$ cat src/rtl/ex_pkg.sv
// Shared definitions for the execute stage: opcodes, FSM states, flag bit positions
// and the rule deciding which flags an instruction may update.
package ex_pkg;

    localparam logic [4:0] OP_ADD   = 5'd0;
    localparam logic [4:0] OP_SUB   = 5'd1;
    localparam logic [4:0] OP_AND   = 5'd2;
    localparam logic [4:0] OP_OR    = 5'd3;
    localparam logic [4:0] OP_XOR   = 5'd4;
    localparam logic [4:0] OP_SLL   = 5'd5;
    localparam logic [4:0] OP_SRL   = 5'd6;
    localparam logic [4:0] OP_SRA   = 5'd7;
    localparam logic [4:0] OP_PASSB = 5'd8;
    localparam logic [4:0] OP_MUL   = 5'd9;

    typedef enum logic {
        IDLE = 1'b0,
        BUSY = 1'b1
    } ex_state_t;

    // Flag vector layout is {Z,V,N}
    localparam int FLAG_Z = 2;
    localparam int FLAG_V = 1;
    localparam int FLAG_N = 0;

    function automatic logic [2:0] flag_mask(input logic is_arith, input logic is_mem);
        logic [2:0] m;
        m = '0;
        if (!is_mem) begin
            m[FLAG_Z] = 1'b1;
            m[FLAG_V] = is_arith;
            m[FLAG_N] = is_arith;
        end
        return m;
    endfunction

endpackage

$ cat src/rtl/ex_iter_mul.sv
// Iterative multiplier retiring MUL_BITS multiplier bits per cycle; the low DATA_W
// product bits are valid on o_prod while o_last is high during a step.
module ex_iter_mul
    import ex_pkg::*;
#(
    parameter int DATA_W   = 16,
    parameter int MUL_BITS = 4
) (
    input  logic              clk,
    input  logic              rst_n,
    input  logic              i_start,
    input  logic              i_step,
    input  logic              i_clr,
    input  logic [DATA_W-1:0] i_a,
    input  logic [DATA_W-1:0] i_b,
    output logic              o_last,
    output logic [DATA_W-1:0] o_prod
);

    localparam int MUL_LAT = DATA_W / MUL_BITS;
    localparam int CNT_W   = $clog2(MUL_LAT + 1);

    logic [DATA_W-1:0] r_a;
    logic [DATA_W-1:0] r_b;
    logic [DATA_W-1:0] r_acc;
    logic [CNT_W-1:0]  r_cnt;
    logic [DATA_W-1:0] w_part;

    // r_a is pre-shifted each step so the partial product is already aligned
    assign w_part = r_a * DATA_W'(r_b[MUL_BITS-1:0]);
    assign o_prod = r_acc + w_part;
    assign o_last = (r_cnt == CNT_W'(MUL_LAT - 1));

    always_ff @(posedge clk or negedge rst_n) begin
        if (!rst_n) begin
            r_a   <= '0;
            r_b   <= '0;
            r_acc <= '0;
            r_cnt <= '0;
        end else if (i_clr) begin
            r_acc <= '0;
            r_cnt <= '0;
        end else if (i_start) begin
            r_a   <= i_a;
            r_b   <= i_b;
            r_acc <= '0;
            r_cnt <= '0;
        end else if (i_step) begin
            r_a   <= r_a << MUL_BITS;
            r_b   <= r_b >> MUL_BITS;
            r_acc <= o_prod;
            r_cnt <= r_cnt + 1'b1;
        end
    end

endmodule

$ cat src/rtl/ex_stage_pipe.sv
// Execute stage: MEM/WB forwarding, load-use stall, ALU + flags, 1-cycle registered EX/MEM outputs.
// Define EX_MUL_EN to add the iterative multiplier (stalls ID/EX until the product registers).
module ex_stage_pipe
    import ex_pkg::*;
#(
    parameter int DATA_W   = 16,
    parameter int REG_AW   = 4,
    parameter int OP_W     = 5,
    parameter int MUL_BITS = 4
) (
    input  logic              clk,
    input  logic              rst_n,
    input  logic              ex_valid_in,
    input  logic              ex_flush_in,
    input  logic              mem_stall_in,
    input  logic [OP_W-1:0]   ex_aluop,
    input  logic              ex_alusrc,
    input  logic [DATA_W-1:0] ex_reg_1,
    input  logic [DATA_W-1:0] ex_reg_2,
    input  logic [DATA_W-1:0] ex_imm,
    input  logic [REG_AW-1:0] ex_regrdaddr1_in,
    input  logic [REG_AW-1:0] ex_regrdaddr2_in,
    input  logic [REG_AW-1:0] ex_regwraddr_in,
    input  logic              ex_regwrite_in,
    input  logic              ex_memtoreg_in,
    input  logic              ex_bustoreg_in,
    input  logic              ex_memread_in,
    input  logic              ex_memwrite_in,
    input  logic              mem_regwrite_in,
    input  logic              mem_memread_in,
    input  logic [REG_AW-1:0] mem_regwraddr_in,
    input  logic [DATA_W-1:0] mem_regwrdata_in,
    input  logic              wb_regwrite_in,
    input  logic [REG_AW-1:0] wb_regwraddr_in,
    input  logic [DATA_W-1:0] wb_regwrdata_in,
    output logic              ex_stall_out,
    output logic              ex_valid_out,
    output logic [2:0]        ex_flag_out,
    output logic              ex_regwrite_out,
    output logic              ex_memtoreg_out,
    output logic              ex_bustoreg_out,
    output logic              ex_memread_out,
    output logic              ex_memwrite_out,
    output logic [DATA_W-1:0] ex_alu_out,
    output logic [DATA_W-1:0] ex_alu_src2_out,
    output logic [REG_AW-1:0] ex_regwraddr_out
);

    localparam int MSB  = DATA_W - 1;
    localparam int SH_W = $clog2(DATA_W);

    localparam logic [OP_W-1:0] L_ADD   = OP_W'(OP_ADD);
    localparam logic [OP_W-1:0] L_SUB   = OP_W'(OP_SUB);
    localparam logic [OP_W-1:0] L_AND   = OP_W'(OP_AND);
    localparam logic [OP_W-1:0] L_OR    = OP_W'(OP_OR);
    localparam logic [OP_W-1:0] L_XOR   = OP_W'(OP_XOR);
    localparam logic [OP_W-1:0] L_SLL   = OP_W'(OP_SLL);
    localparam logic [OP_W-1:0] L_SRL   = OP_W'(OP_SRL);
    localparam logic [OP_W-1:0] L_SRA   = OP_W'(OP_SRA);
    localparam logic [OP_W-1:0] L_PASSB = OP_W'(OP_PASSB);

    logic              w_mem_hit_a, w_mem_hit_b, w_wb_hit_a, w_wb_hit_b;
    logic [DATA_W-1:0] w_fwd_a, w_fwd_b, w_opb;
    logic              w_load_use;
    logic [DATA_W-1:0] w_alu_res, w_res;
    logic              w_ovf;
    logic [2:0]        w_flag_calc, w_flag_mask, w_flag_nxt;
    logic              w_take;
    logic              w_is_mul, w_mul_busy, w_mul_done, w_mul_stall;
    logic [DATA_W-1:0] w_mul_prod;

    logic              r_valid, r_regwrite, r_memtoreg, r_bustoreg, r_memread, r_memwrite;
    logic [DATA_W-1:0] r_alu, r_src2;
    logic [REG_AW-1:0] r_wraddr;
    logic [2:0]        r_flag;

    // MEM is the younger producer, so it wins over WB for the same address
    assign w_mem_hit_a = mem_regwrite_in && (mem_regwraddr_in == ex_regrdaddr1_in);
    assign w_mem_hit_b = mem_regwrite_in && (mem_regwraddr_in == ex_regrdaddr2_in);
    assign w_wb_hit_a  = wb_regwrite_in  && (wb_regwraddr_in  == ex_regrdaddr1_in);
    assign w_wb_hit_b  = wb_regwrite_in  && (wb_regwraddr_in  == ex_regrdaddr2_in);

    assign w_fwd_a = w_mem_hit_a ? mem_regwrdata_in : (w_wb_hit_a ? wb_regwrdata_in : ex_reg_1);
    assign w_fwd_b = w_mem_hit_b ? mem_regwrdata_in : (w_wb_hit_b ? wb_regwrdata_in : ex_reg_2);
    assign w_opb   = ex_alusrc ? ex_imm : w_fwd_b;

    assign w_load_use = ex_valid_in && mem_memread_in && (w_mem_hit_a || w_mem_hit_b);

    always_comb begin
        w_alu_res = '0;
        w_ovf     = 1'b0;
        case (ex_aluop)
            L_ADD: begin
                w_alu_res = w_fwd_a + w_opb;
                w_ovf     = (w_fwd_a[MSB] == w_opb[MSB]) && (w_alu_res[MSB] != w_fwd_a[MSB]);
            end
            L_SUB: begin
                w_alu_res = w_fwd_a - w_opb;
                w_ovf     = (w_fwd_a[MSB] != w_opb[MSB]) && (w_alu_res[MSB] != w_fwd_a[MSB]);
            end
            L_AND:   w_alu_res = w_fwd_a & w_opb;
            L_OR:    w_alu_res = w_fwd_a | w_opb;
            L_XOR:   w_alu_res = w_fwd_a ^ w_opb;
            L_SLL:   w_alu_res = w_fwd_a << w_opb[SH_W-1:0];
            L_SRL:   w_alu_res = w_fwd_a >> w_opb[SH_W-1:0];
            L_SRA:   w_alu_res = DATA_W'($signed(w_fwd_a) >>> w_opb[SH_W-1:0]);
            L_PASSB: w_alu_res = w_opb;
            default: w_alu_res = '0;
        endcase
    end

    assign w_res       = w_mul_done ? w_mul_prod : w_alu_res;
    assign w_flag_mask = flag_mask((ex_aluop == L_ADD) || (ex_aluop == L_SUB),
                                   ex_memread_in || ex_memwrite_in);

    always_comb begin
        w_flag_calc         = '0;
        w_flag_calc[FLAG_Z] = (w_res == '0);
        w_flag_calc[FLAG_V] = w_ovf;
        w_flag_calc[FLAG_N] = w_res[MSB];
    end

    assign w_flag_nxt = (r_flag & ~w_flag_mask) | (w_flag_calc & w_flag_mask);

`ifdef EX_MUL_EN
    localparam logic [OP_W-1:0] L_MUL = OP_W'(OP_MUL);

    ex_state_t r_state, w_state_nxt;
    logic      w_mul_last, w_mul_accept;

    assign w_is_mul     = (ex_aluop == L_MUL);
    assign w_mul_busy   = (r_state == BUSY);
    assign w_mul_accept = ex_valid_in && w_is_mul && !w_load_use && !w_mul_busy && !ex_flush_in;
    assign w_mul_done   = w_mul_busy && w_mul_last;
    assign w_mul_stall  = w_mul_accept || (w_mul_busy && !w_mul_last);

    always_ff @(posedge clk or negedge rst_n) begin
        if (!rst_n) r_state <= IDLE;
        else        r_state <= w_state_nxt;
    end

    always_comb begin
        w_state_nxt = r_state;
        if (ex_flush_in) begin
            w_state_nxt = IDLE;
        end else if (!mem_stall_in) begin
            case (r_state)
                IDLE:    if (w_mul_accept) w_state_nxt = BUSY;
                BUSY:    if (w_mul_last)   w_state_nxt = IDLE;
                default: w_state_nxt = IDLE;
            endcase
        end
    end

    ex_iter_mul #(
        .DATA_W   (DATA_W),
        .MUL_BITS (MUL_BITS)
    ) u_mul (
        .clk     (clk),
        .rst_n   (rst_n),
        .i_start (w_mul_accept && !mem_stall_in),
        .i_step  (w_mul_busy && !mem_stall_in && !ex_flush_in),
        .i_clr   (ex_flush_in),
        .i_a     (w_fwd_a),
        .i_b     (w_opb),
        .o_last  (w_mul_last),
        .o_prod  (w_mul_prod)
    );
`else
    assign w_is_mul    = 1'b0;
    assign w_mul_busy  = 1'b0;
    assign w_mul_done  = 1'b0;
    assign w_mul_stall = 1'b0;
    assign w_mul_prod  = '0;
`endif

    assign ex_stall_out = rst_n && !ex_flush_in && (mem_stall_in || w_load_use || w_mul_stall);

    // While a multiply is in flight ID/EX is frozen, so its controls are still on the inputs at done
    assign w_take = w_mul_done || (ex_valid_in && !w_load_use && !w_mul_busy && !w_is_mul);

    always_ff @(posedge clk or negedge rst_n) begin
        if (!rst_n) begin
            r_valid    <= 1'b0;
            r_regwrite <= 1'b0;
            r_memtoreg <= 1'b0;
            r_bustoreg <= 1'b0;
            r_memread  <= 1'b0;
            r_memwrite <= 1'b0;
            r_alu      <= '0;
            r_src2     <= '0;
            r_wraddr   <= '0;
            r_flag     <= '0;
        end else if (ex_flush_in) begin
            r_valid    <= 1'b0;
            r_regwrite <= 1'b0;
            r_memtoreg <= 1'b0;
            r_bustoreg <= 1'b0;
            r_memread  <= 1'b0;
            r_memwrite <= 1'b0;
        end else if (!mem_stall_in) begin
            r_valid    <= w_take;
            r_regwrite <= w_take && ex_regwrite_in;
            r_memtoreg <= w_take && ex_memtoreg_in;
            r_bustoreg <= w_take && ex_bustoreg_in;
            r_memread  <= w_take && ex_memread_in;
            r_memwrite <= w_take && ex_memwrite_in;
            if (w_take) begin
                r_alu    <= w_res;
                r_src2   <= w_fwd_b;
                r_wraddr <= ex_regwraddr_in;
                r_flag   <= w_flag_nxt;
            end
        end
    end

    assign ex_valid_out     = r_valid;
    assign ex_regwrite_out  = r_regwrite;
    assign ex_memtoreg_out  = r_memtoreg;
    assign ex_bustoreg_out  = r_bustoreg;
    assign ex_memread_out   = r_memread;
    assign ex_memwrite_out  = r_memwrite;
    assign ex_alu_out       = r_alu;
    assign ex_alu_src2_out  = r_src2;
    assign ex_regwraddr_out = r_wraddr;
    assign ex_flag_out      = r_flag;

endmodule

$ cat config.mk
export PLATFORM = asap7
export DESIGN_NAME = ex_stage_pipe
export DESIGN_NICKNAME = d
export VERILOG_FILES = /design/src/rtl/ex_pkg.sv /design/src/rtl/ex_iter_mul.sv /design/src/rtl/ex_stage_pipe.sv
export SDC_FILE = /design/constraint.sdc
export NUM_CORES = 1
export LEC_CHECK = 0
export ABC_AREA = 1
export BUFFER_PORTS_ARGS = -buffer_cell BUFx2_ASAP7_75t_R
export CAP_MARGIN = 40
export CELL_PAD_IN_SITES_DETAIL_PLACEMENT = 0
export CELL_PAD_IN_SITES_GLOBAL_PLACEMENT = 1
export CORE_MARGIN = 1
export CORE_UTILIZATION = 49
export CORNER = TC
export DETAILED_ROUTE_END_ITERATION = 8
export PLACE_DENSITY = 0.95
export SLEW_MARGIN = 20
export SYNTH_ARGS = -nofsm -noshare
export SYNTH_HDL_FRONTEND = slang
export SYNTH_HIERARCHICAL = 1
export SYNTH_MINIMUM_KEEP_SIZE = 0
export SYNTH_SLANG_ARGS = --single-unit
$ cat constraint.sdc
# times in ps, capacitances in fF
create_clock -name clk -period 1270 [get_ports clk]
set_input_delay 254 -clock clk [delete_from_list [all_inputs] [get_ports clk]]
set_output_delay 254 -clock clk [all_outputs]
set_load 1 [all_outputs]
$ cat asap7_excerpts/config.mk
# Some lines of asap7/config.mk
# A value set with ?= is a default, which the design's own settings replace.
export DONT_USE_CELLS          = *x1p*_ASAP7* *xp*_ASAP7*
export DONT_USE_CELLS          += SDF* ICG*
export IO_PLACER_H             ?= M4
export IO_PLACER_V             ?= M5
export MIN_ROUTING_LAYER       ?= M2
export MIN_CLK_ROUTING_LAYER   ?= M4
export MAX_ROUTING_LAYER       ?= M7
$ cat asap7_excerpts/tech.lef
# Some lines of asap7/lef/asap7_tech_1x_201209.lef
LAYER M1
  TYPE ROUTING ;
  DIRECTION VERTICAL ;
  PITCH 0.036 ;
  WIDTH 0.018 ;
END M1
LAYER M2
  TYPE ROUTING ;
  DIRECTION HORIZONTAL ;
  WIDTH 0.018 ;
  PITCH 0.045 0.036 ;
END M2
LAYER M3
  TYPE ROUTING ;
  DIRECTION VERTICAL ;
  PITCH 0.036 ;
  WIDTH 0.018 ;
END M3
LAYER M4
  TYPE ROUTING ;
  DIRECTION HORIZONTAL ;
  PITCH 0.048 ;
  WIDTH 0.024 ;
END M4
LAYER M5
  TYPE ROUTING ;
  DIRECTION VERTICAL ;
  PITCH 0.048 ;
  WIDTH 0.024 ;
END M5
LAYER M6
  TYPE ROUTING ;
  DIRECTION HORIZONTAL ;
  PITCH 0.064 ;
  WIDTH 0.032 ;
END M6
LAYER M7
  TYPE ROUTING ;
  DIRECTION VERTICAL ;
  PITCH 0.064 ;
  WIDTH 0.032 ;
  TYPE ROUTING ;
  DIRECTION VERTICAL ;
END M7
# Some lines of asap7/lef/asap7sc7p5t_28_R_1x_220121a.lef
SITE asap7sc7p5t
  CLASS CORE ;
  SIZE 0.054 BY 0.270 ;
END asap7sc7p5t
$ cat asap7_excerpts/setRC.tcl
# Some lines of asap7/setRC.tcl
# Resistance in kohm and capacitance in fF, per um of wire. Final timing uses extracted values instead.
set_layer_rc -layer M2 -resistance 4.62311E-02 -capacitance 1.84542E-01
set_layer_rc -layer M3 -resistance 3.63251E-02 -capacitance 1.53955E-01
set_layer_rc -layer M4 -resistance 2.03083E-02 -capacitance 1.89434E-01
set_layer_rc -layer M5 -resistance 1.93005E-02 -capacitance 1.71593E-01
set_layer_rc -layer M6 -resistance 1.18619E-02 -capacitance 1.76146E-01
set_layer_rc -layer M7 -resistance 1.25311E-02 -capacitance 1.47030E-01
set_wire_rc -signal -resistance 3.23151E-02 -capacitance 1.73323E-01
set_wire_rc -clock -resistance 5.13971E-02 -capacitance 1.44549E-01
$ cat asap7_excerpts/cells.lib
/* Parts of the Liberty data used for synthesis and timing (excerpt, values as in the source).
   Cells: for some kinds of gate, the type with the most total area after synthesis of the first
   run. Some cells of the worst setup path after synthesis of the first run are included. Some of
   that path's arcs have their delay table, in full. Of an arc's conditions, only those that set its
   delay on the path are kept. All files have the units and conditions of the first. Other cells,
   attributes and tables are omitted. */
/* asap7/lib/NLDM/asap7sc7p5t_AO_RVT_TT_nldm_211120.lib.gz */
library (asap7sc7p5t_AO_RVT_TT_nldm_211120) {
  delay_model : table_lookup;
  capacitive_load_unit (1,ff);
  leakage_power_unit : "1pW";
  time_unit : "1ps";
  voltage_unit : "1V";
  nom_temperature : 25;
  nom_voltage : 0.7;
  operating_conditions (PVT_0P7V_25C) {
    process : 1;
    temperature : 25;
    voltage : 0.7;
  }
  lu_table_template (delay_template_7x7_x1) {
    variable_1 : input_net_transition;
    variable_2 : total_output_net_capacitance;
  }
  cell (AOI21x1_ASAP7_75t_R) {
    area : 0.11664;
    leakage_power () {
      value : 126.959;
    }
    pin (Y) {
      direction : output;
      function : "(!A1 * !B) + (!A2 * !B)";
      max_capacitance : 23.04;
      timing () {
        related_pin : "A2";
        timing_sense : negative_unate;
        timing_type : combinational;
        cell_fall (delay_template_7x7_x1) {
          index_1 ("5, 10, 20, 40, 80, 160, 320");
          index_2 ("0.36, 0.72, 1.44, 2.88, 5.76, 11.52, 23.04");
          values ( \
            "6.73673, 7.811, 9.91174, 14.0489, 22.2616, 38.611, 71.2848", \
            "7.90629, 9.02455, 11.1392, 15.2868, 23.5011, 39.8788, 72.515", \
            "9.68339, 10.9649, 13.3614, 17.7008, 25.9404, 42.3269, 74.9015", \
            "12.2613, 13.8808, 16.7794, 21.8327, 30.7354, 47.1422, 79.8268", \
            "15.6422, 17.7701, 21.5903, 27.9274, 38.5339, 56.5924, 89.5696", \
            "19.6547, 22.5813, 27.8031, 36.315, 50.07, 71.9554, 108.557", \
            "24.397, 28.3656, 35.4219, 46.8271, 65.4933, 93.9671, 138.275" \
          );
        }
      }
    }
    pin (A1) {
      direction : input;
      capacitance : 1.11252;
    }
    pin (A2) {
      direction : input;
      capacitance : 0.963289;
    }
    pin (B) {
      direction : input;
      capacitance : 1.13437;
    }
  }
}
/* asap7/lib/NLDM/asap7sc7p5t_OA_RVT_TT_nldm_211120.lib.gz */
library (asap7sc7p5t_OA_RVT_TT_nldm_211120) {
  lu_table_template (delay_template_7x7_x1) {
    variable_1 : input_net_transition;
    variable_2 : total_output_net_capacitance;
  }
  cell (OAI21x1_ASAP7_75t_R) {
    area : 0.11664;
    leakage_power () {
      value : 140.085;
    }
    pin (Y) {
      direction : output;
      function : "(!A1 * !A2) + (!B)";
      max_capacitance : 46.08;
      timing () {
        related_pin : "B";
        timing_sense : negative_unate;
        timing_type : combinational;
        when : "(!A1 * A2)";
        cell_fall (delay_template_7x7_x1) {
          index_1 ("5, 10, 20, 40, 80, 160, 320");
          index_2 ("0.72, 1.44, 2.88, 5.76, 11.52, 23.04, 46.08");
          values ( \
            "8.22744, 10.3949, 14.5718, 22.8155, 39.2879, 71.8663, 137.19", \
            "9.81541, 11.8825, 16.1018, 24.424, 40.7615, 73.4679, 138.733", \
            "12.418, 15.0063, 19.373, 27.5656, 44.0847, 76.5652, 142.019", \
            "15.9785, 19.4435, 25.0625, 34.3845, 50.7779, 83.1818, 148.368", \
            "20.6534, 25.3402, 32.9824, 45.1841, 64.108, 96.8758, 162.109", \
            "26.772, 32.9743, 43.1117, 59.5788, 85.2036, 123.983, 189.428", \
            "34.6669, 42.8067, 56.4126, 78.2367, 112.787, 164.733, 242.815" \
          );
        }
      }
    }
    pin (A1) {
      direction : input;
      capacitance : 1.1124;
    }
    pin (A2) {
      direction : input;
      capacitance : 0.952497;
    }
    pin (B) {
      direction : input;
      capacitance : 1.25069;
    }
  }
}
/* asap7/lib/NLDM/asap7sc7p5t_SEQ_RVT_TT_nldm_220123.lib */
library (asap7sc7p5t_SEQ_RVT_TT_nldm_220123) {
  cell (DFFASRHQNx1_ASAP7_75t_R) {
    area : 0.37908;
    leakage_power () {
      value : 288.555;
    }
    pin (QN) {
      direction : output;
      function : "IQN";
      max_capacitance : 46.08;
    }
    pin (CLK) {
      direction : input;
      capacitance : 0.462899;
    }
    pin (D) {
      direction : input;
      capacitance : 0.561679;
    }
    pin (RESETN) {
      direction : input;
      capacitance : 0.73979;
    }
    pin (SETN) {
      direction : input;
      capacitance : 1.07945;
    }
    ff (IQN,IQNN) {
      clear : "!SETN";
      clocked_on : "CLK";
      next_state : "!D";
      preset : "!RESETN";
    }
  }
}
/* asap7/lib/NLDM/asap7sc7p5t_SIMPLE_RVT_TT_nldm_211120.lib.gz */
library (asap7sc7p5t_SIMPLE_RVT_TT_nldm_211120) {
  cell (NOR2x1_ASAP7_75t_R) {
    area : 0.08748;
    leakage_power () {
      value : 82.0628;
    }
    pin (Y) {
      direction : output;
      function : "(!A * !B)";
      max_capacitance : 46.08;
    }
    pin (A) {
      direction : input;
      capacitance : 1.00136;
    }
    pin (B) {
      direction : input;
      capacitance : 1.01718;
    }
  }
}
-- Cells and area after synthesis of the first run, for the excerpt's cell types
- cells by type (library cell ; count ; area (um^2)):
    AOI21x1 ; 176 ; 20.529
    OAI21x1 ; 167 ; 19.479
    DFFASRHQNx1 ; 45 ; 17.059
    NOR2x1 ; 182 ; 15.921
    types not in the excerpt (39) ; 732 ; 68.074
    all cells ; 1302 ; 141.062

-- Slew, load and delay along the worst setup path after synthesis of the first run
Ideal clock, no wire load.
- kind: input to register
- arrival at the input port: 254.0 ps
- arc by arc (library cell ; arc ; edge in and out ; input slew (ps) ; load capacitance (fF) ; cell delay (ps)):
    XNOR2x1 ; B to Y ; rise to rise ; 0.0 ; 1.91 ; 21.4
    INVx1 ; A to Y ; rise to fall ; 23.8 ; 1.93 ; 16.0
    NOR2x2 ; A to Y ; fall to rise ; 18.3 ; 5.59 ; 21.5
    NAND2x2 ; B to Y ; rise to fall ; 29.9 ; 6.94 ; 22.4
    BUFx6f ; A to Y ; fall to fall ; 28.9 ; 8.28 ; 27.9
    OAI21x1 ; A2 to Y ; fall to rise ; 14.6 ; 0.95 ; 13.8
    OAI21x1 ; A2 to Y ; rise to fall ; 17.0 ; 1.95 ; 14.4
    OAI21x1 ; A2 to Y ; fall to rise ; 20.3 ; 9.61 ; 49.0
    BUFx6f ; A to Y ; rise to rise ; 90.1 ; 10.02 ; 38.5
    BUFx12f ; A to Y ; rise to rise ; 21.1 ; 10.99 ; 22.8
    FAx1 ; CI to CON ; rise to fall ; 13.7 ; 3.00 ; 30.4
    INVx1 ; A to Y ; fall to rise ; 52.6 ; 2.50 ; 29.3
    OAI21x1 ; B to Y ; rise to fall ; 34.5 ; 0.96 ; 16.1
    AOI21x1 ; A2 to Y ; fall to rise ; 17.5 ; 1.90 ; 18.3
    AOI21x1 ; A2 to Y ; rise to fall ; 26.6 ; 1.87 ; 15.9
    OAI21x1 ; A2 to Y ; fall to rise ; 20.6 ; 1.80 ; 18.8
    AOI21x1 ; A2 to Y ; rise to fall ; 25.9 ; 0.92 ; 12.5
    XOR2x2 ; A to Y ; fall to rise ; 14.1 ; 1.02 ; 34.0
    NOR2x1 ; B to Y ; rise to fall ; 11.0 ; 1.00 ; 10.3
    NOR2x1 ; A to Y ; fall to rise ; 17.8 ; 2.28 ; 19.4
    NAND3x1 ; B to Y ; rise to fall ; 26.2 ; 0.95 ; 13.3
    OAI21x1 ; A2 to Y ; fall to rise ; 14.0 ; 0.56 ; 12.0
- data arrival time: 732.0 ps
- data required time: 1246.7 ps
- slack: 514.7 ps

==> impl_metrics.ini, run 1 <==
[setup_path]
slowest_stage = NAND2x1
path_class = primary input to register
critical-path-max-stage-delay_ps = 121
r2r_end = ex_valid_out$_DFFE_PN0P_
cp_max_fo = 33
crit_arrival_ps = 953
cp.required_ps = 1309
cp-endpoint = ex_flag_out[2]$_DFFE_PN0P_
r2r_cells = 3
worst_path_most_repeated_cell = NOR2x1
worstSetupStartpointType = primary input
rr_startpoint = ex_valid_out$_DFFE_PN0P_
crit_path_start = ex_regrdaddr2_in[1]
end_kind = register
crit_path_cell_trace = BUFx2 > XOR2x1 > NOR2x1 > NAND3x2 > INVx2 > AOI21x1 > OAI21x1 > NAND2x1 > NOR2x1 > NAND2x1 > AOI21x1 > NAND2x1 > NAND3x1 > NOR2x1 > NAND2x1 > NOR2x1 > NAND3x1 > NOR2x1 > NAND3x1 > OAI21x1
worst-r2r-setup-slack_ps = 1141

[clocking]
cts_max_level = 2
clk_latency_ps = 57
cts.path.max_buffers = 2
cts_resized = 0
clock_sinks = 45
cts_tree = built
postCtsHoldBufs = 0
clockRootBuffer = BUFx4
numCtsBuffers = 5
cts_setup_buffers = 0
clk_pin_slew_ps = 25

[logic_synthesis]
synth_cell_types = 43
netlist_area_um2 = 141
synth_largest_area_cell = AOI21x1
synth_seq_cells = 45
synth_area_per_cell_um2 = 0.108
seq_area_frac_synth_pct = 12.1
synthCells = 1302
ys_top_cells_by_area = AOI21x1, OAI21x1, DFFASRHQNx1, NOR2x1, NAND2x1
synth.yosys.warnings = 32
synth_top_cell_area_share_pct = 14.6

[power_and_ir_drop]
leakage_uw = 0.116
vdd_ir_drop_max_v = 0.000970
p_per_area_nw_per_um2 = 1530
p_total_uw = 237

[timing]
finalHoldViolations = 0
period_minus_slack_ps = 914
finalSetupViolCount = 0
maxSlewViolCount = 0
finalSetupTns_ps = 0
tightestPinTransition_ps = 234
relSlewSlack_pct = 26.9
fin_crit_sh_pct = 72.0
fmax_mhz = 1090
fin_skew_ps = 0
rsz0062_at_grt = no

[routing]
vias_per_cell = 7.62
totalWireLength_um = 3910
wl_per_cell_um = 2.45
ant_nets = 0
drt_iter0_drc = 260
drcViolationCount = 0
vias = 12200
first_pass_iters = 4

[min_path]
hold_path.class = register to register

[grt]
gr-total-overflow = 0
first_global_vias = 10900
grt_pass1_wl_um = 5990
grt_max_degree = 47
grt.total_usage_pct = 13.1

[floorplan]
die_w_um = 19.0
coreArea_um2 = 283
die_y_um = 19.0
num_rows = 62
dieArea_um2 = 360
initial_core_util_pct = 49.9
io-pin-count = 165

[placement]
portBuffers = 164
dp_hpwl_um = 3330
gp_congestion = 0.694
place_area_um2 = 154

[flow_run]
drv_cap = 0

[finish]
fin_nets = 1592
drive_gt1_share_pct = 23.6
nFillCells = 1564
n_antenna_cell = 0
stdcell_area_um2 = 155
areaGrowthSynthToFinish_pct = 9.60

[outcome]
outcome = finished clean
[final cells by class]
| cell class | instances | area, um^2 | share of cell area, % |
|---|---|---|---|
| tap | 124 | 3.62 | 2.34 |
| multi-input combinational | 1031 | 111 | 71.7 |
| timing repair buffer | 167 | 12.2 | 7.90 |
| inverter | 176 | 8.00 | 5.18 |
| tie | 45 | 1.97 | 1.27 |
| sequential | 45 | 17.1 | 11.0 |
| clock buffer | 7 | 0.758 | 0.490 |
| clock inverter | 1 | 0.0729 | 0.0472 |
[synth_stat cells]
cell type      n
NOR2x1       182
AOI21x1      176
NAND2x1      167
OAI21x1      167
INVx1        162
AO21x1        81
AND2x2        48
DFFASRHQNx1   45
XOR2x2        34
NAND3x1       31
AND3x1        25
BUFx2         23
OA21x2        21
OR2x2         17
BUFx3         12
INVx2         11
NOR2x2        11
AO31x2         9
BUFx6f         9
NOR3x1         9
AO32x1         7
AOI22x1        7
NAND2x2        5
XNOR2x2        5
OR3x1          4
AND5x1         3
BUFx12f        3
INVx4          3
OAI22x1        3
AND2x4         2
AND4x1         2
AOI211x1       2
BUFx4f         2
FAx1           2
NAND3x2        2
OA211x2        2
XNOR2x1        2
AO221x1        1
AOI221x1       1
OA22x2         1
OR4x1          1
TIEHIx1        1
XOR2x1         1
[report_power, final]
part           switching (uW)  internal, uW
logic                     110          60.3
clock network            13.3          10.9
registers                2.42          39.7
total                     126           111
[metrics by stage]
stage	utilization (%)	setup WS (ps)	hold WS (ps)	instances
finish	54.6	356	57.4	1596
global route	54.6	331	59.3	1596
CTS	54.6	366	57.9	1596
detailed placement	54.3	302	58.4	1588
global placement	54.3	312	59.0	1588
floorplan	-	515	56.4	1346
[cells in the final DEF (no fill, tap or decap), types with 7 or more instances in the layout]
cell	synthesis	final
AND2x2	48	48
AND3x1	25	25
AO21x1	81	81
AO31x2	9	9
AO32x1	7	7
AOI21x1	176	176
AOI22x1	7	7
BUFx2	23	165
DFFASRHQNx1	45	45
INVx1	162	161
INVx2	11	12
NAND2x1	167	167
NAND3x1	31	31
NOR2x1	182	182
NOR2x2	11	11
NOR3x1	9	9
OA21x2	21	21
OAI21x1	167	167
OR2x2	17	17
TIEHIx1	1	45
XOR2x2	34	34
[registers in the layout (all words and copies together) (netlist names)]
| signal | count |
|---|---|
| ex_memtoreg_out | 1 |
| ex_regwrite_out | 1 |
| ex_alu_src2_out | 16 |
| ex_valid_out | 1 |
| ex_flag_out | 3 |
| ex_regwraddr_out | 4 |
| ex_memwrite_out | 1 |
| ex_memread_out | 1 |
| ex_alu_out | 16 |
| ex_bustoreg_out | 1 |
[worst min path at each step]
stage | start | to | slack, ps | depth (start not counted)
floorplan | ex_flag_out[1]$_DFFE_PN0P_ | ex_flag_out[1]$_DFFE_PN0P_ | 56 | 1
global placement | ex_flag_out[1]$_DFFE_PN0P_ | ex_flag_out[1]$_DFFE_PN0P_ | 59 | 1
detailed placement | ex_flag_out[1]$_DFFE_PN0P_ | ex_flag_out[1]$_DFFE_PN0P_ | 58 | 1
CTS | ex_flag_out[1]$_DFFE_PN0P_ | ex_flag_out[1]$_DFFE_PN0P_ | 58 | 1
global route | ex_flag_out[1]$_DFFE_PN0P_ | ex_flag_out[1]$_DFFE_PN0P_ | 59 | 1
finish | ex_flag_out[1]$_DFFE_PN0P_ | ex_flag_out[1]$_DFFE_PN0P_ | 57 | 1
[logic make-up (layout without fill, tap and decap cells)]
group	count (synthesis)	after routing	share of synthesized area [%]
other	1	45	0.0310
AOI/OAI and AO/OA	478	478	38.8
DFF	45	45	12.1
and+or+nand+nor	509	509	34.8
adders and majority gates	2	2	0.289
buffers and inverters	225	351	9.25
xor gates and xnor gates	42	42	4.81
[per-layer routing]
layer | track usage, % | share of wire, % | vias up | wire [um]
M7 | 0 | 0 | - | 0
M6 | 0 | 0 | 0 | 0
M5 | 1.79 | 2.6 | 2 | 101
M4 | 5.76 | 16 | 109 | 633
M3 | 26.2 | 47 | 1022 | 1850
M2 | 29.7 | 34 | 6458 | 1330
M1 | - | - | 4566 | -
[critical path: cells and delay by family]
family	cells	cell delay, ps
XOR/XNOR	1	25
AND/OR/NAND/NOR	13	432
AO/OA/AOI/OAI	4	142
buffers and inverters	2	88
No activity file was read; power rests on OpenSTA's default activity.
==> run 2, diff against run 1 <==
CORE_UTILIZATION = 41   (was 49)
PLACE_DENSITY = 0.86   (was 0.95)
clock period = 840 ps   (was 1270 ps; I/O delays follow)
==> impl_metrics.ini, run 2 (synthesized netlist as in run 1, its figures left out) <==
[timing]
fmax_mhz = 1450
fin_ws_ps = 152
finalHoldViolations = 0
maxSlewViolCount = 0
rsz0062_at_grt = no
period_minus_slack_ps = 688
relSlewSlack_pct = 32.0
tightestPinTransition_ps = 217
finalSetupTns_ps = 0
fin_skew_ps = 0
finalSetupViolCount = 0
fin_crit_sh_pct = 81.9

[finish]
areaGrowthSynthToFinish_pct = 10.6
nFillCells = 1824
final_common_cell = NOR2x1
drive_gt1_share_pct = 24.1
fin_nets = 1603
n_antenna_cell = 0
multi_input_comb_area_um2 = 111
mostFrequentLayoutCells = NOR2x1, AOI21x1, OAI21x1, NAND2x1, BUFx2
regArea_um2 = 17.1

[routing]
first_pass_iters = 4
vias = 12300
vias_per_cell = 7.57
drt_iter0_drc = 246
ant_nets = 0
wl_per_cell_um = 2.55
totalWireLength_um = 4130
drcViolationCount = 0

[setup_path]
critical-path-max-stage-delay_ps = 64
critPathBufInv = 4
critPathTopFamily = simple AND/OR/NAND/NOR gates
cp_max_fo = 32
path_class = primary input to register
worst_path_most_repeated_cell = OAI21x1
slowest_stage = BUFx3
crit_path_cell_trace = BUFx2 > XOR2x1 > NOR2x1 > NAND3x2 > BUFx3 > OAI21x1 > OAI21x1 > OAI21x1 > BUFx3 > NOR2x2 > INVx1 > AO21x1 > NAND2x1 > OAI21x1 > NAND2x1 > NOR3x1 > NAND3x1 > NOR2x1 > NAND3x1 > OAI21x1
worstSetupStartpointType = primary input
cp.required_ps = 895
crit_arrival_ps = 742
end_kind = register

[floorplan]
io-pin-count = 165
coreArea_um2 = 340
initial_core_util_pct = 41.5
dieArea_um2 = 422
die_y_um = 20.5
die_w_um = 20.5
num_rows = 68

[placement]
gp_congestion = 0.654
portBuffers = 164
pre_cts_ws_ps = 96.1
dp_hpwl_um = 3530

[outcome]
outcome = finished clean

[power_and_ir_drop]
vdd_ir_drop_max_v = 0.000778
leakage_uw = 0.118
p_per_area_nw_per_um2 = 2340

[clocking]
clock_sinks = 45
clockRootBuffer = BUFx4
cts_tree = built
cts_setup_buffers = 0
cts_max_level = 2
cts_resized = 0
clk_latency_ps = 58
clk_pin_slew_ps = 30
postCtsHoldBufs = 0
numCtsBuffers = 5
cts.path.max_buffers = 2

[grt]
grt_pass1_wl_um = 6200
gr-total-overflow = 0
first_global_vias = 10700
grt_max_degree = 47
grt.total_usage_pct = 11.6

[flow_run]
drv_cap = 0

[min_path]
hold_path.class = register to register
## run 2: power breakdown
part           leakage (uW)  total (uW)  internal [uW]  switching [uW]
clock network       0.00116        40.5           17.3            23.2
registers           0.00733        63.6           60.0            3.66
logic                 0.110         260           91.8             168
total                 0.118         365            169             195
## run 2: worst paths after layout
kind                                       startpoint                        endpoint  slack [ps]  cells past startpoint
setup / recovery                  ex_regrdaddr2_in[1]      ex_flag_out[2]$_DFFE_PN0P_         152                     20
hold / removal             ex_flag_out[1]$_DFFE_PN0P_      ex_flag_out[1]$_DFFE_PN0P_          58                      1
setup reg to reg             ex_valid_out$_DFFE_PN0P_        ex_valid_out$_DFFE_PN0P_         708                      3
hold reg to reg            ex_flag_out[1]$_DFFE_PN0P_      ex_flag_out[1]$_DFFE_PN0P_          58                      1
max in group asynchronous                       rst_n  ex_alu_src2_out[5]$_DFFE_PN0P_         650                      1
min in group asynchronous                       rst_n      ex_alu_out[11]$_DFFE_PN0P_         140                      1
## run 2: metal layers
| layer | global-route usage [%] | wire length, um | vias to the layer above |
|---|---|---|---|
| M4 | 4.22 | 571 | 97 |
| M5 | 1.45 | 86 | 2 |
| M7 | 0 | 0 | - |
| M1 | - | - | 4590 |
| M3 | 23.3 | 1970 | 929 |
| M6 | 0 | 3 | 0 |
| M2 | 27.4 | 1500 | 6640 |
## run 2: area by class of cell
type	instances	share of cell area (%)
timing repair buffer	178	8.45
sequential	45	10.9
clock inverter	2	0.131
inverter	176	5.13
clock buffer	6	0.458
tie	45	1.26
tap	136	2.54
multi-input combinational	1031	71.1
## run 2: through the flow
stage / utilization [%] / hold slack (ps) / std cells / total power [uW] / cell area, um^2
3_3_place_gp: 45.6 / 59.1 / 1611 / 321 / 155
3_5_place_dp: 45.6 / 58.4 / 1611 / 323 / 155
5_1_grt: 45.9 / 59.3 / 1619 / 377 / 156
6_report: 45.9 / 57.8 / 1619 / 365 / 156
2_1_floorplan: - / 56.4 / 1346 / 274 / 143
4_1_cts: 45.9 / 57.6 / 1619 / 363 / 156
==> run 3, diff against run 2 <==
clock period = 570 ps   (was 840 ps; I/O delays follow)
==> impl_metrics.ini, run 3 (synthesized netlist as in run 1, its figures left out) <==
[setup_path]
crit_arrival_ps = 580
cp.required_ps = 626
rr_startpoint = ex_valid_out$_DFFE_PN0P_
worst-r2r-setup-slack_ps = 441
r2r_cells = 3
worstSetupStartpointType = primary input
r2r_end = ex_valid_out$_DFFE_PN0P_
cp-endpoint = ex_flag_out[2]$_DFFE_PN0P_
end_kind = register
cp_max_fo = 13
path_class = primary input to register
crit_path_start = ex_regrdaddr2_in[2]

[finish]
final_cells = 1893
n_antenna_cell = 0
fin_nets = 1877
drive_gt1_share_pct = 35.9
mostFrequentLayoutCells = BUFx3, NOR2x1, AOI21x1
areaGrowthSynthToFinish_pct = 28.9
nFillCells = 1900
final_common_cell = BUFx3
fin_util_pct = 53.5

[grt]
gr-total-overflow = 0
grt_max_degree = 46
grt.total_usage_pct = 12.4
first_global_vias = 12100
grt_pass1_wl_um = 6590

[floorplan]
die_w_um = 20.5
num_rows = 68
coreArea_um2 = 340
io-pin-count = 165
die_y_um = 20.5
dieArea_um2 = 422
initial_core_util_pct = 41.5

[timing]
period_minus_slack_ps = 524
maxSlewViolCount = 0
finalSetupTns_ps = 0
finalSetupViolCount = 0
finalHoldViolations = 0
fin_skew_ps = 0
relSlewSlack_pct = 53.9
rsz0062_at_grt = no
fin_ws_ps = 46.5
tightestPinTransition_ps = 148
fin_crit_sh_pct = 91.8
fmax_mhz = 1910

[clocking]
cts_max_level = 2
postCtsHoldBufs = 0
cts.path.max_buffers = 2
numCtsBuffers = 5
clk_pin_slew_ps = 27
cts_setup_buffers = 0
cts_tree = built
clock_sinks = 45
clockRootBuffer = BUFx4
cts_resized = 0
clk_latency_ps = 63

[min_path]
hold_path.class = register to register
worstHoldStart = ex_flag_out[1]$_DFFE_PN0P_

[placement]
dp_cells = 1885
gp_congestion = 0.690
portBuffers = 164
dp_hpwl_um = 3870
pre_cts_ws_ps = -13.8

[power_and_ir_drop]
p_clk_share_pct = 10.3
p_sw_uw = 306
vdd_ir_drop_max_v = 0.00106
p_total_uw = 627
p_int_uw = 321
p_per_area_nw_per_um2 = 3450
seqPwrFrac_pct = 14.9
leakage_uw = 0.158
power_frac_comb_pct = 74.7
netSwitchingFraction_pct = 48.8

[routing]
first_pass_iters = 4
totalWireLength_um = 4300
drt_iter0_drc = 248
wl_per_cell_um = 2.27
vias = 13300
drcViolationCount = 0
vias_per_cell = 7.03
ant_nets = 0

[flow_run]
drv_cap = 0

[outcome]
outcome = finished clean
==> run 3: changes by cell type in the layout (fill, tap and decap cells not counted) <==
cell | previous run | this run
INVx5 | 0 | 1
BUFx8 | 0 | 1
INVx1 | 161 | 162
INVx6 | 1 | 0
INVx4 | 4 | 3
BUFx3 | 14 | 258
BUFx6f | 0 | 30
INVx2 | 12 | 11
==> run 3: stage by stage <==
stage	hold WS [ps]	area (um^2)
finish	58.0	182
detailed placement	58.6	181
global placement	58.6	181
floorplan	56.4	143
CTS	57.9	182
global route	60.4	182
==> run 3: worst min-delay path by stage <==
stage,end,slack (ps),cells past startpoint
after floorplan,ex_flag_out[1]$_DFFE_PN0P_,56,1
after global placement,ex_flag_out[1]$_DFFE_PN0P_,59,1
after detailed placement,ex_flag_out[1]$_DFFE_PN0P_,59,1
after CTS,ex_flag_out[1]$_DFFE_PN0P_,58,1
after global routing,ex_flag_out[1]$_DFFE_PN0P_,60,1
final,ex_flag_out[1]$_DFFE_PN0P_,58,1
==> run 3: metal layers <==
layer / global-route usage, % / part of all wire (%) / up-vias / wire length, um
M5: 2.02 / 2.2 / 0 / 93
M7: 0 / 0 / - / 0
M3: 25.5 / 49 / 963 / 2120
M1: - / - / 5138 / -
M6: 0 / 0 / 0 / 0
M2: 28.0 / 36 / 7130 / 1530
M4: 4.23 / 13 / 84 / 557
==> run 3: cell type report <==
cell class | count | area [um^2] | share of cell area, %
sequential | 45 | 17.1 | 9.38
timing repair buffer | 452 | 38.9 | 21.4
clock buffer | 7 | 0.889 | 0.489
tap | 136 | 3.97 | 2.18
inverter | 176 | 7.99 | 4.40
clock inverter | 1 | 0.102 | 0.0561
tie | 45 | 1.97 | 1.08
multi-input combinational | 1031 | 111 | 61.0
==> run 3: power by group through the flow <==
| stage | combinational [uW] | clock, uW | sequential, uW |
|---|---|---|---|
| after global routing | 487 | 68.6 | 94.3 |
| after detailed placement | 466 | 0 | 96.1 |
| after CTS | 467 | 66.1 | 93.8 |
| after floorplan | 309 | 0 | 95.5 |
| after global placement | 462 | 0 | 95.9 |
| final | 469 | 64.9 | 93.7 |
==> run 3: worst max-delay path, stage by stage <==
cell      delay, ps
BUFx2            19
XOR2x2           38
NOR2x2           13
NAND3x2          24
BUFx3            36
OAI21x1          15
OAI21x1          17
OAI21x1          27
BUFx6f           36
NOR2x2           26
BUFx6f           27
AND3x1           27
AOI211x1         13
NAND2x1          20
NOR2x1           16
NAND2x1          23
NOR2x1           17
NAND3x1          16
NOR2x1           18
NAND3x1          15
OAI21x1          11
